[src/rtl/mioc_flop_seq.sv]
// Round-robin two-port sequencer for a bank of open-drain set/reset flops; one registered pulse per grant.
// Grant to ack: PULSE_CYC+GAP_CYC+2 cycles with MIOC_FLOP_VERIFY_EN defined, one fewer without; requests hold until ack.
module mioc_flop_seq #(
    parameter int NFLOP     = 4,
    parameter int IDXW      = $clog2(NFLOP),
    parameter int PULSE_CYC = 3,
    parameter int GAP_CYC   = 2
) (
    input  logic             clk,
    input  logic             rst_n,
    input  logic             a_req,
    input  logic             a_op,
    input  logic [IDXW-1:0]  a_idx,
    output logic             a_ack,
    input  logic             b_req,
    input  logic             b_op,
    input  logic [IDXW-1:0]  b_idx,
    output logic             b_ack,
    output logic             resp_err,
    output logic [NFLOP-1:0] flop_set,
    output logic [NFLOP-1:0] flop_clr,
    output logic [NFLOP-1:0] flop_clr_n,
    input  logic [NFLOP-1:0] flop_q,
    output logic [NFLOP-1:0] q_sync,
    output logic             busy,
    output logic             err_sticky,
    input  logic             err_clr
);
    localparam int CMAX = (PULSE_CYC > GAP_CYC) ? PULSE_CYC : GAP_CYC;
    localparam int CW   = $clog2(CMAX + 1);

    typedef enum logic [2:0] {S_IDLE, S_PULSE, S_GAP, S_VERIFY, S_ACK} state_t;

    state_t            r_state, w_state_nx;
    logic [CW-1:0]     r_cnt, w_cnt_nx;
    logic              r_op, r_who, r_last_b;
    logic [IDXW-1:0]   r_idx;
    logic [NFLOP-1:0]  r_set, r_clr, r_clr_n, r_sync1, r_sync2;
    logic              r_a_ack, r_b_ack, r_busy;

    logic              w_ld, w_grant_b, w_op_nx, w_who_nx;
    logic [IDXW-1:0]   w_idx_nx;
    logic [NFLOP-1:0]  w_hot;

    // Tie goes to whichever requester was not granted last.
    assign w_grant_b = b_req & (~a_req | ~r_last_b);

    always_comb begin
        w_state_nx = r_state;
        w_cnt_nx   = r_cnt;
        w_ld       = 1'b0;
        case (r_state)
            S_IDLE: begin
                if (a_req || b_req) begin
                    w_state_nx = S_PULSE;
                    w_cnt_nx   = CW'(PULSE_CYC);
                    w_ld       = 1'b1;
                end
            end
            S_PULSE: begin
                if (r_cnt == CW'(1)) begin
                    w_state_nx = S_GAP;
                    w_cnt_nx   = CW'(GAP_CYC);
                end else begin
                    w_cnt_nx   = r_cnt - CW'(1);
                end
            end
            S_GAP: begin
                if (r_cnt == CW'(1)) begin
`ifdef MIOC_FLOP_VERIFY_EN
                    w_state_nx = S_VERIFY;
`else
                    w_state_nx = S_ACK;
`endif
                end else begin
                    w_cnt_nx   = r_cnt - CW'(1);
                end
            end
            S_VERIFY: w_state_nx = S_ACK;
            S_ACK:    w_state_nx = S_IDLE;
            default:  w_state_nx = S_IDLE;
        endcase
    end

    assign w_op_nx  = w_ld ? (w_grant_b ? b_op  : a_op)  : r_op;
    assign w_idx_nx = w_ld ? (w_grant_b ? b_idx : a_idx) : r_idx;
    assign w_who_nx = w_ld ? w_grant_b : r_who;

    // Out-of-range index matches no bit, so no pulse is driven.
    always_comb begin
        w_hot = '0;
        for (int i = 0; i < NFLOP; i++) begin
            if (w_idx_nx == IDXW'(i)) w_hot[i] = 1'b1;
        end
    end

    always_ff @(posedge clk or negedge rst_n) begin
        if (!rst_n) begin
            r_state  <= S_IDLE;
            r_cnt    <= '0;
            r_op     <= 1'b0;
            r_idx    <= '0;
            r_who    <= 1'b0;
            r_last_b <= 1'b1;
            r_set    <= '0;
            r_clr    <= '0;
            r_clr_n  <= '1;
            r_a_ack  <= 1'b0;
            r_b_ack  <= 1'b0;
            r_busy   <= 1'b0;
            r_sync1  <= '0;
            r_sync2  <= '0;
        end else begin
            r_state <= w_state_nx;
            r_cnt   <= w_cnt_nx;
            r_op    <= w_op_nx;
            r_idx   <= w_idx_nx;
            r_who   <= w_who_nx;
            if (r_state == S_ACK) r_last_b <= r_who;
            r_set   <= (w_state_nx == S_PULSE &&  w_op_nx) ? w_hot : '0;
            r_clr   <= (w_state_nx == S_PULSE && !w_op_nx) ? w_hot : '0;
            r_clr_n <= (w_state_nx == S_PULSE && !w_op_nx) ? ~w_hot : '1;
            r_a_ack <= (w_state_nx == S_ACK) && !w_who_nx;
            r_b_ack <= (w_state_nx == S_ACK) &&  w_who_nx;
            r_busy  <= (w_state_nx != S_IDLE);
            r_sync1 <= flop_q;
            r_sync2 <= r_sync1;
        end
    end

`ifdef MIOC_FLOP_VERIFY_EN
    logic r_resp_err, r_err_sticky, w_hit, w_qbit, w_mis;

    always_comb begin
        w_hit  = 1'b0;
        w_qbit = 1'b0;
        for (int i = 0; i < NFLOP; i++) begin
            if (r_idx == IDXW'(i)) begin
                w_hit  = 1'b1;
                w_qbit = r_sync2[i];
            end
        end
        w_mis = !w_hit || (w_qbit != r_op);
    end

    // A mismatch in the same cycle as err_clr keeps the sticky flag set.
    always_ff @(posedge clk or negedge rst_n) begin
        if (!rst_n) begin
            r_resp_err   <= 1'b0;
            r_err_sticky <= 1'b0;
        end else begin
            r_resp_err <= (r_state == S_VERIFY) && w_mis;
            if (r_state == S_VERIFY && w_mis) r_err_sticky <= 1'b1;
            else if (err_clr)                 r_err_sticky <= 1'b0;
        end
    end

    assign resp_err   = r_resp_err;
    assign err_sticky = r_err_sticky;
`else
    logic w_unused_err_clr;
    assign w_unused_err_clr = err_clr;
    assign resp_err   = 1'b0;
    assign err_sticky = 1'b0;
`endif

    assign a_ack      = r_a_ack;
    assign b_ack      = r_b_ack;
    assign flop_set   = r_set;
    assign flop_clr   = r_clr;
    assign flop_clr_n = r_clr_n;
    assign q_sync     = r_sync2;
    assign busy       = r_busy;
endmodule

[config.mk]
export PLATFORM = ihp-sg13g2
export DESIGN_NAME = mioc_flop_seq
export DESIGN_NICKNAME = d
export VERILOG_FILES = /design/src/rtl/mioc_flop_seq.sv
export SDC_FILE = /design/constraint.sdc
export NUM_CORES = 1
export LEC_CHECK = 0
export ABC_AREA = 1
export BUFFER_PORTS_ARGS = -buffer_cell sg13g2_buf_2
export CORE_MARGIN = 24
export CORE_UTILIZATION = 46
export DETAILED_ROUTE_END_ITERATION = 10
export HOLD_SLACK_MARGIN = 0.05
export PLACE_DENSITY = 0.72
export SYNTH_ARGS = -nofsm -noshare
export SYNTH_HDL_FRONTEND = slang
export SYNTH_SLANG_ARGS = --single-unit
[constraint.sdc]
create_clock -name clk -period 1.5 [get_ports clk]
set_input_delay 0.15 -clock clk [delete_from_list [all_inputs] [get_ports clk]]
set_output_delay 0.15 -clock clk [all_outputs]
set_load 0.05 [all_outputs]
# == Word level (Yosys, flattened, before mapping) ==
# Cells that the tools add are included.
# totals
ff_bits,33
latchBits,0
ram_bits,0
rom_bits,0
in_bits,15
out_inout_bits,21
wordCells,66
n_memories,0
# classes
add_sub_neg,1
multipliers,0
n_div,0
magnitude_cmp,0
eq_ne,12
shifts,0
n_mux,22
bitwise_logic,5
n_reduce_logical,12
# ops
operator,n
4-bit two-way mux,3
3-bit case mux with 4 select lines,1
2-bit two-way mux,5
1-bit two-way mux,9
3-bit two-way mux,3
"3-bit by 1-bit == test with 1-bit output, second input constant",2
"3-bit by 2-bit == test with 1-bit output, second input constant",2
"3-bit == test, second input constant",2
2-bit case mux with 3 select lines,1
3-bit nonzero test,2
"2-bit by 1-bit == test with 1-bit output, second input constant",2
"2-bit == test, second input constant",2
1-bit logical AND,4
"2-bit inequality test, second input constant",2
4-bit NOT,1
3-bit logical NOT,1
3-bit AND reduction,1
1-bit logical NOT,2
2-bit logical NOT,1
1-bit NOT,2
"2-bit by 1-bit subtractor with 2-bit output, second input constant",1
1-bit AND,1
1-bit logical OR,1
1-bit bitwise OR,1

# == Longest topological paths before layout ==
# Gate-level depths: netlist of the first run.
# logic_depth
word_depth,9
depth_mapped,9
ltp_nobuf,9

# == Worst setup path before layout of the first run ==
# No wires, ideal clock.
# synth_path
kind,reg-to-reg
startpoint,register r_state[0]
endpoint,"register r_clr[0], in the netlist flop_clr[0]"
setup_ns,0.123
arrival_time_ns,0.771
required_time_ns,1.377
path_slack_ns,0.606
path_stages_with_launch,8
n_path_buf,1
period_less_slack_ns,0.894
path_cell_list,dfrbpq_1 > inv_8 > nand2_2 > nand2b_2 > o21ai_1 > nand3_1 > buf_4 > nor2_1
# synth_via
word_cells_on_any_way,17
cone_classes,eq/ne (4); mux (9); reduce/logical (4)
# synth_lines
item,line,source
"start, declared",34,"state_t r_state, w_state_nx;"
"start signal, assigned",114,r_state <= w_state_nx;
"3-bit by 2-bit == test with 1-bit output, or another cell as far along",52,case (r_state)
3-bit case mux with 4 select lines *,52,
named net w_state_nx[0],34,
3-bit by 1-bit == test with 1-bit output *,121,r_clr <= (w_state_nx == S_PULSE && !w_op_nx) ? w_hot : '0;
1-bit logical AND *,121,
4-bit two-way mux *,121,
"end signal, assigned",121,
"end, declared",38,"logic [NFLOP-1:0] r_set, r_clr, r_clr_n, r_sync1, r_sync2;"
# Mark *: on every way through the listed nets, which the timed path passes. The rest lies on a longest branch.
# A chain may end at the register's enable or synchronous reset.

# == Final worst setup path of the first run ==
# layout_path
startpoint,register r_state[1]
endpoint,"register r_clr_n[2], in the netlist flop_clr_n[2]"
# layout_via
word_cells_on_any_way,18
cone_classes,eq/ne (5); mux (9); bitwise (1); reduce/logical (3)
# layout_lines
item,line,source
"3-bit by 2-bit == test with 1-bit output, or another cell as far along",52,
3-bit case mux with 4 select lines *,52,
named net w_state_nx[0],34,
3-bit by 1-bit == test with 1-bit output *,122,r_clr_n <= (w_state_nx == S_PULSE && !w_op_nx) ? ~w_hot : '1;
1-bit logical AND *,122,
4-bit two-way mux *,122,
"end signal, assigned",122,
"end, declared",38,
# Marked as above.

==> metrics, run 1 <==
status completed; 1st-iter DRT viols 35; Buffers on Ports 32; RSZ-0062 raised after global routing no; Slew HR between 80 and 90%; Final Setup Violations 0; Final Hold Viols 0; RD Place Congestion roughly 0.54; Starting Density 48.7%; Worst Hold Class reg2reg; static leakage between 100 and 150 nW; Clock Sinks 33; post-route insts no fill between 150 and 200; Final Max Tran Viols 0; fin nets 191; Setup Buffers After CTS 0; CTS root buffer buf_4; TritonRoute pass-1 iters 4; Metal2 wire length between 2 and 2.5 mm; CTS resizes 0; antenna viol nets, final 0; data required time of the critical path ~1600 ps; Reg clk slew, reported paths roughly 40 ps; Register Area around 1600 sq um; Placed Area between 2000 and 3000 sq um; Main synth FF type dfrbpq_1; Synth cell types 17; pin count of the biggest net entering global routing 9; total core area between 4000 and 5000 sq um; max-fanout violation count 0; Max-Cap Viols 0; CTS Buf Count 9; worst slew pin tran roughly 320 ps; final setup skew between 4 and 5 ps; Seq cells post-synth 33; wire per inst between 20 and 25 um; fillers 260; min Tclk post-route between 1000 and 1500 ps; Chip Width ~120 um; ANT cells 0; global-route usage over all layers 4.15%; Max FO, Critical Path 8; worst slack at placement 288 ps; die height approximately 120 um; DR vias about 900; Setup TNS 0 ps; critical path class reg2reg; achievable clock frequency around 800 MHz; yosys warns 1; row cnt 18; Core Util, Final around three fifths; Final Cell Area 2910 sq um; Max IR drop VDD about 6.7 mV; commonest non-fill, non-tap cell in the layout nand2_1; most frequent cells in the layout nand2_1, dfrbpq_1, buf_2, inv_1, nor2_1; total wire length between 3 and 4 mm; first-pass GRT wire length 6.08 mm; crit start category register; global route overflow 0; cell count after synthesis 126; mapped cell area 2370 sq um; vias in the first global route between 900 and 1000; initial antenna violation count 0; area used by multi-input combinational logic 613 sq um; Layout area overhead 22.8%; layout cell share with drive strength beyond 1 between 20% and 30%; max layer used Metal4; vias per cell about 5.0; Metal4 wire length between 40 and 50 um; tap cells 0; num ports 36; die area around 14000 sq um; post-synthesis sequential area ratio slightly below 70%; DP HPWL ~3 mm; fin crit share between 80% and 90%; crit end category register; setup ws final around 250 ps; Worst-Skew Late Latency between 200 and 250 ps; H-tree depth 3; Clock Path Buffers 2; syn avg cell area between 15 and 20 sq um; CTS tree done; CP arrival 1330 ps; placed cell count about 160; Pwr Density about 1000 nW/um^2; Post-route DRC 0; DR WL Metal3 around 1.5 mm
==> layout make-up <==
class / instances / share of cell area [%]
inverter: 14 / 3.50
clock inverter: 7 / 1.31
multi-input combinational: 75 / 21.1
timing repair buffer: 41 / 13.5
clock buffer: 9 / 4.49
sequential: 33 / 55.6
tie: 2 / 0.499
==> cells by family (layout without fill, tap and decap cells) <==
logic type	after synthesis	in the layout	synth area share, %
AND/OR/NAND/NOR	69	69	23.6
buffers and inverters	17	71	5.52
other	1	2	0.307
AO/OA/AOI/OAI	6	6	2.30
flip-flops	33	33	68.3
==> Yosys cell counts (2+ instances only) <==
| cell type | count | area, sq um |
|---|---|---|
| nand2_1 | 36 | 261 |
| dfrbpq_1 | 33 | 1620 |
| nor2_1 | 15 | 109 |
| inv_1 | 12 | 65.3 |
| nand3_1 | 9 | 81.6 |
| o21ai_1 | 5 | 45.4 |
| buf_1 | 2 | 14.5 |
| inv_8 | 2 | 36.3 |
| nand2b_1 | 2 | 18.1 |
| nor2_2 | 2 | 21.8 |
| nor3_2 | 2 | 32.7 |
==> per-stage QoR <==
stage          hold slack (ps)  total power, mW
2_1_floorplan              182             2.26
3_3_place_gp               184             2.45
3_5_place_dp               185             2.47
4_1_cts                    195             2.93
5_1_grt                    199             3.07
6_report                   195             2.90
==> timing repair <==
item                       CTS  global route
setup endpoints to repair    0             0
hold buffers                 4             0
hold endpoints to repair     4             0
==> worst paths after layout <==
path	start	endpoint	slack [ps]	cells past startpoint
worst max-delay path	r_state[1]$_DFF_PN0_	flop_clr_n[2]$_DFF_PN1_	250	6
worst min register to register	r_sync1[2]$_DFF_PN0_	q_sync[2]$_DFF_PN0_	190	0
min in group asynchronous	rst_n	flop_clr_n[3]$_DFF_PN1_	300	2
worst min-delay path	r_sync1[2]$_DFF_PN0_	q_sync[2]$_DFF_PN0_	190	0
max in group asynchronous	rst_n	flop_set[1]$_DFF_PN0_	1120	2
worst max register to register	r_state[1]$_DFF_PN0_	flop_clr_n[2]$_DFF_PN1_	250	6
==> registers in the layout, indices dropped and copies added (netlist names) <==
signal and cells:
a_ack 1, b_ack 1, busy 1, flop_clr 4
flop_clr_n 4, flop_set 4, q_sync 4, r_cnt 2
r_idx 2, r_last_b 1, r_op 1, r_state 3
r_sync1 4, r_who 1
==> power by group <==
group | internal, mW | switching (mW) | total (mW)
Combinational | 0.257 | 0.589 | 0.845
Sequential | 1.54 | 0.0811 | 1.62
Clock | 0.233 | 0.204 | 0.438
Total | 2.03 | 0.874 | 2.90
==> critical path, cell delays in order (launching register included) <==
cell      delay, ps
dfrbpq_1        240
inv_8            40
nand2_2          60
nand2b_2        170
o21ai_1         140
nand3_1         350
nor2_1          130
==> per-layer routing <==
metal / global-route usage, % / vias to the layer above
Metal1: - / 519
Metal4: 0 / 0
Metal2: 11.7 / 385
Metal5: 0 / -
Metal3: 5.65 / 8
No activity file was read; power rests on OpenSTA's default activity.
==> inputs of run 2 (changes only) <==
--- a/config.mk
+++ b/config.mk
@@ -11,7 +11,7 @@
 export CORE_UTILIZATION = 46
 export DETAILED_ROUTE_END_ITERATION = 10
 export HOLD_SLACK_MARGIN = 0.05
-export PLACE_DENSITY = 0.72
+export PLACE_DENSITY = 0.75
 export SYNTH_ARGS = -nofsm -noshare
 export SYNTH_HDL_FRONTEND = slang
 export SYNTH_SLANG_ARGS = --single-unit
==> constraint.sdc (replaced) <==
create_clock -name clk -period 1.1 [get_ports clk]
set_input_delay 0.11 -clock clk [delete_from_list [all_inputs] [get_ports clk]]
set_output_delay 0.11 -clock clk [all_outputs]
set_load 0.05 [all_outputs]
==> metrics, run 2 (synthesis gave the netlist of run 1 again) <==
Metal2 wire length 2.49 mm (+3.4%); vias per cell 5.16 (+2.5%); Max-Cap Viols 0 (unchanged); die area 14300 sq um (unchanged); Final Max Tran Viols 0 (unchanged); H-tree depth 3 (unchanged); ANT cells 0 (unchanged); final hold slack 123 ps (-72.0 ps); Clock Path Buffers 2 (unchanged); CTS root buffer buf_4; layout cell share with drive strength beyond 1 31.5% (+4.4 points); post-route insts no fill 184 (+1.7%); worst slack at placement 42.4 ps (-246 ps); final setup skew 6.14 ps (+1.65 ps); Layout area overhead 24.7%; Metal4 wire length 128 um (+200%); CP arrival 1100 ps (-230 ps); DR vias 950 (+4.2%); wire per inst 22.5 um (+4.2%); vias in the first global route 935 (+3.2%); global route overflow 0 (unchanged); initial antenna violation count 0 (unchanged); PnR Total Power 4.04 mW (+39%); Final Setup Violations 0 (unchanged); Worst-Skew Late Latency 210 ps (about the same); max-fanout violation count 0 (unchanged); tap cells 0 (unchanged); row cnt 18 (unchanged); Starting Density 48.7% (unchanged); Setup TNS 0 ps (unchanged); DP HPWL 3.14 mm (+2.3%); status completed; antenna viol nets, final 0 (unchanged); TritonRoute pass-1 iters 4 (unchanged); pin count of the biggest net entering global routing 9 (unchanged); setup ws final 90.0 ps (-163 ps); min Tclk post-route 1010 ps (-237 ps); worst r2r path cells 9 (+3); commonest non-fill, non-tap cell in the layout buf_2; DR WL Metal3 1.51 mm (+4.2%); Pwr Density 1370 nW/um^2 (+37%); critical path class reg2reg; worst slew pin tran 190 ps (-126 ps); first-pass GRT wire length 6.39 mm (+5.0%); 1st-iter DRT viols 33 (-5.7%); fin crit share 91.8% (+8.7 points); crit end category register; Post-route DRC 0 (unchanged); Max FO, Critical Path 5 (-3); Clock Sinks 33 (unchanged); Max IR drop VDD 11.9 mV (+77%); RD Place Congestion 0.522 (-2.6%); Buffers on Ports 32 (unchanged); fin nets 194 (+1.6%); static leakage 135 nW (-2.6%); achievable clock frequency 990 MHz (+23%); die height 120 um (unchanged); Final Hold Viols 0 (unchanged); Reg clk slew, reported paths 40 ps (about the same); CTS Buf Count 9 (unchanged); Chip Width 120 um (unchanged); total core area 4870 sq um (unchanged); num ports 36 (unchanged); RSZ-0062 raised after global routing no; total wire length 4.14 mm (+5.9%); CTS tree done; crit start category register; Worst Hold Class in2async; placed cell count 162 (+0.62%); global-route usage over all layers 4.31% (+0.17 points); data required time of the critical path 1190 ps (-400 ps); most frequent cells in the layout buf_2, nand2_1, dfrbpq_1, inv_1, nor2_1; Slew HR 92.4% (+5.0 points)
run 2: worst paths after layout:
| check | from | end | slack (ps) |
|---|---|---|---|
| min reg2reg | r_sync1[0]$_DFF_PN0_ | q_sync[0]$_DFF_PN0_ | 200 |
| min | rst_n | r_last_b$_DFFE_PN1P_ | 120 |
| max reg2reg | r_state[0]$_DFF_PN0_ | r_cnt[0]$_DFFE_PN0P_ | 90 |
| max in group asynchronous | rst_n | q_sync[1]$_DFF_PN0_ | 640 |
| min in group clk | a_op | r_op$_DFF_PN0_ | 190 |
| max | r_state[0]$_DFF_PN0_ | r_cnt[0]$_DFFE_PN0P_ | 90 |
run 2: power breakdown:
part,internal (mW),total (mW),switching (mW)
clock network,0.318,0.600,0.281
logic,0.392,1.22,0.827
registers,2.11,2.22,0.114
run 2: through the flow:
stage / area, sq um / utilization [%]
finish: 2950 / 60.7
global route: 2950 / 60.7
CTS: 2920 / 60.1
detailed placement: 2690 / 55.3
global placement: 2690 / 55.3
floorplan: 2380 / -
run 2: metal layers:
metal / GRT usage, % / up-vias / share of wire, %
Metal3: 5.80 / 19 / 37
Metal5: 0 / - / 0
Metal1: - / 520 / -
Metal4: 0 / 0 / 3.1
Metal2: 12.2 / 411 / 60
run 2: area by class of cell:
cell class	instances	area, sq um
timing repair buffer	44	428
tie	2	14.5
clock inverter	7	38.1
inverter	14	102
fill	264	1910
multi-input combinational	75	617
clock buffer	9	131
sequential	33	1620
run 2: repair_timing:
item,in CTS,in global routing
setup buffers,0,2
hold buffers,4,0
gates resized for setup,0,6
hold endpoints to repair,4,0
setup endpoints to repair,0,14
run 2: critical path, stage by stage, from the launching register on:
cell      delay [ps]
dfrbpq_2         220
inv_8             30
nand2_2           50
nand2b_2         150
o21ai_1           90
buf_2            130
inv_1             70
nand2_1           60
nand2_1           50
nand2_1           40
==> inputs of run 3 (changes only) <==
--- a/config.mk
+++ b/config.mk
@@ -11,7 +11,7 @@
 export CORE_UTILIZATION = 46
 export DETAILED_ROUTE_END_ITERATION = 10
 export HOLD_SLACK_MARGIN = 0.05
-export PLACE_DENSITY = 0.75
+export PLACE_DENSITY_LB_ADDON = 0.2
 export SYNTH_ARGS = -nofsm -noshare
 export SYNTH_HDL_FRONTEND = slang
 export SYNTH_SLANG_ARGS = --single-unit
==> metrics, run 3 (synthesis gave the netlist of run 1 again) <==
min Tclk post-route 989 ps (-20.8 ps); Max IR drop VDD 9.84 mV (-17%); crit end category register; max-fanout violation count 0 (unchanged); Slew HR 92.2% (-0.18 points); final hold slack 122 ps (-0.596 ps); placed cell count 164 (+1.2%); Metal3 capacity usage during global routing 5.70% (-0.10 points); Final Setup Violations 0 (unchanged); GRT Metal2 Usage 10.3% (-1.9 points); commonest non-fill, non-tap cell in the layout nand2_1; fin crit share 89.9% (-1.9 points); antenna viol nets, final 0 (unchanged); first-pass GRT wire length 5.67 mm (-11%); data required time of the critical path 1200 ps (about the same); fin nets 196 (+1.0%); die height 120 um (unchanged); Post-route DRC 0 (unchanged); CTS Buf Count 9 (unchanged); pin count of the biggest net entering global routing 9 (unchanged); total wire length 3.69 mm (-11%); final setup skew 5.51 ps (-0.631 ps); RD Place Congestion 0.495 (-5.2%); achievable clock frequency 1010 MHz (+2.1%); RSZ-0062 raised after global routing no; DR vias 912 (-4.0%); 1st-iter DRT viols 42 (+27%); CTS tree done; Starting Density 48.7% (unchanged); vias per cell 4.90 (-5.0%); DP HPWL 2.87 mm (-8.7%); H-tree depth 3 (unchanged); static leakage 136 nW (+0.26%); Worst Hold Class in2async; PnR Total Power 3.98 mW (-1.3%); Final Hold Viols 0 (unchanged); Max-Cap Viols 0 (unchanged); ANT cells 0 (unchanged); wire per inst 19.8 um (-12%); Reg clk slew, reported paths 40 ps (about the same); crit start category register; row cnt 18 (unchanged); fillers 266 (+0.76%); TritonRoute pass-1 iters 4 (unchanged); tap cells 0 (unchanged); num ports 36 (unchanged); CP arrival 1080 ps (-20 ps); Pwr Density 1350 nW/um^2 (-1.2%); CTS root buffer buf_4; Worst-Skew Late Latency 220 ps (about the same); Final Max Tran Viols 0 (unchanged); Clock Path Buffers 2 (unchanged); initial antenna violation count 0 (unchanged); Clock Sinks 33 (unchanged); most frequent cells in the layout nand2_1, buf_2, dfrbpq_1, inv_1, nor2_1; Chip Width 120 um (unchanged); Most Used Layer, Global Route Metal2; Buffers on Ports 32 (unchanged); vias in the first global route 895 (-4.3%); total core area 4870 sq um (unchanged); post-route insts no fill 186 (+1.1%); status completed; global route overflow 0 (unchanged); die area 14300 sq um (unchanged); Max FO, Critical Path 6 (+1); Layout area overhead 24.4%; critical path class reg2reg; GRT Metal4 Usage 0% (unchanged); worst slew pin tran 195 ps (+4.43 ps); global-route usage over all layers 3.87% (-0.45 points); Setup TNS 0 ps (unchanged); Core Util, Final 60.6% (-0.11 points); layout cell share with drive strength beyond 1 27.4% (-4.1 points)
==> run 3: cell count changes in the layout (fill, tap and decap cells not counted), moves of 2 or more <==
cell | previous run | this run
dfrbpq_2 | 3 | 1
buf_1 | 3 | 9
buf_2 | 36 | 33
dfrbpq_1 | 30 | 32
==> run 3: layout make-up <==
type / count / area [sq um] / area share [%]
tie: 2 / 14.5 / 0.493
clock inverter: 7 / 38.1 / 1.29
inverter: 14 / 102 / 3.45
multi-input combinational: 75 / 613 / 20.8
sequential: 33 / 1620 / 54.9
timing repair buffer: 46 / 430 / 14.6
clock buffer: 9 / 131 / 4.43
==> run 3: critical path, stage by stage, from the launching register on <==
cell and delay (ps):
dfrbpq_1 230, inv_8 40, nand2_2 50, nand2b_2 150, o21ai_1 70, buf_1 110
inv_1 70, nand2_1 50, nand2_1 60, nand2_1 40
==> run 3: stage by stage <==
| stage | cell area (sq um) | worst slack, ps |
|---|---|---|
| final | 2950 | 111 |
| after global routing | 2950 | 6.33 |
| after CTS | 2930 | 62.1 |
| after detailed placement | 2700 | 78.6 |
| after global placement | 2700 | 98.5 |
| after floorplan | 2380 | 206 |
==> run 3: path summary, 6_finish.rpt <==
path / from / endpoint / slack [ps] / cells after the start
min in group clk: a_op / r_op$_DFF_PN0_ / 180 / 5
hold reg to reg: r_sync1[3]$_DFF_PN0_ / q_sync[3]$_DFF_PN0_ / 200 / 0
max in group asynchronous: rst_n / r_idx[0]$_DFF_PN0_ / 650 / 3
hold / removal: rst_n / r_sync1[3]$_DFF_PN0_ / 120 / 1
setup reg to reg: r_state[1]$_DFF_PN0_ / r_cnt[0]$_DFFE_PN0P_ / 110 / 9
setup / recovery: r_state[1]$_DFF_PN0_ / r_cnt[0]$_DFFE_PN0P_ / 110 / 9
==> run 3: power by group <==
group          internal (mW)  switching (mW)
clock network          0.318           0.279
logic                  0.378           0.800
registers               2.10           0.110
==> run 3: metal layers <==
layer / routed length, um / vias up
Metal5: 0 / -
Metal4: 37 / 0
Metal3: 1470 / 12
Metal2: 2190 / 372
Metal1: - / 528
==> run 3: timing repair <==
item                                    4_1_cts  5_1_grt
gates resized for setup                       0        1
setup buffers                                 0        2
hold buffers                                  4        0
endpoints found under the setup margin        0        6
endpoints found under the hold margin         4        0
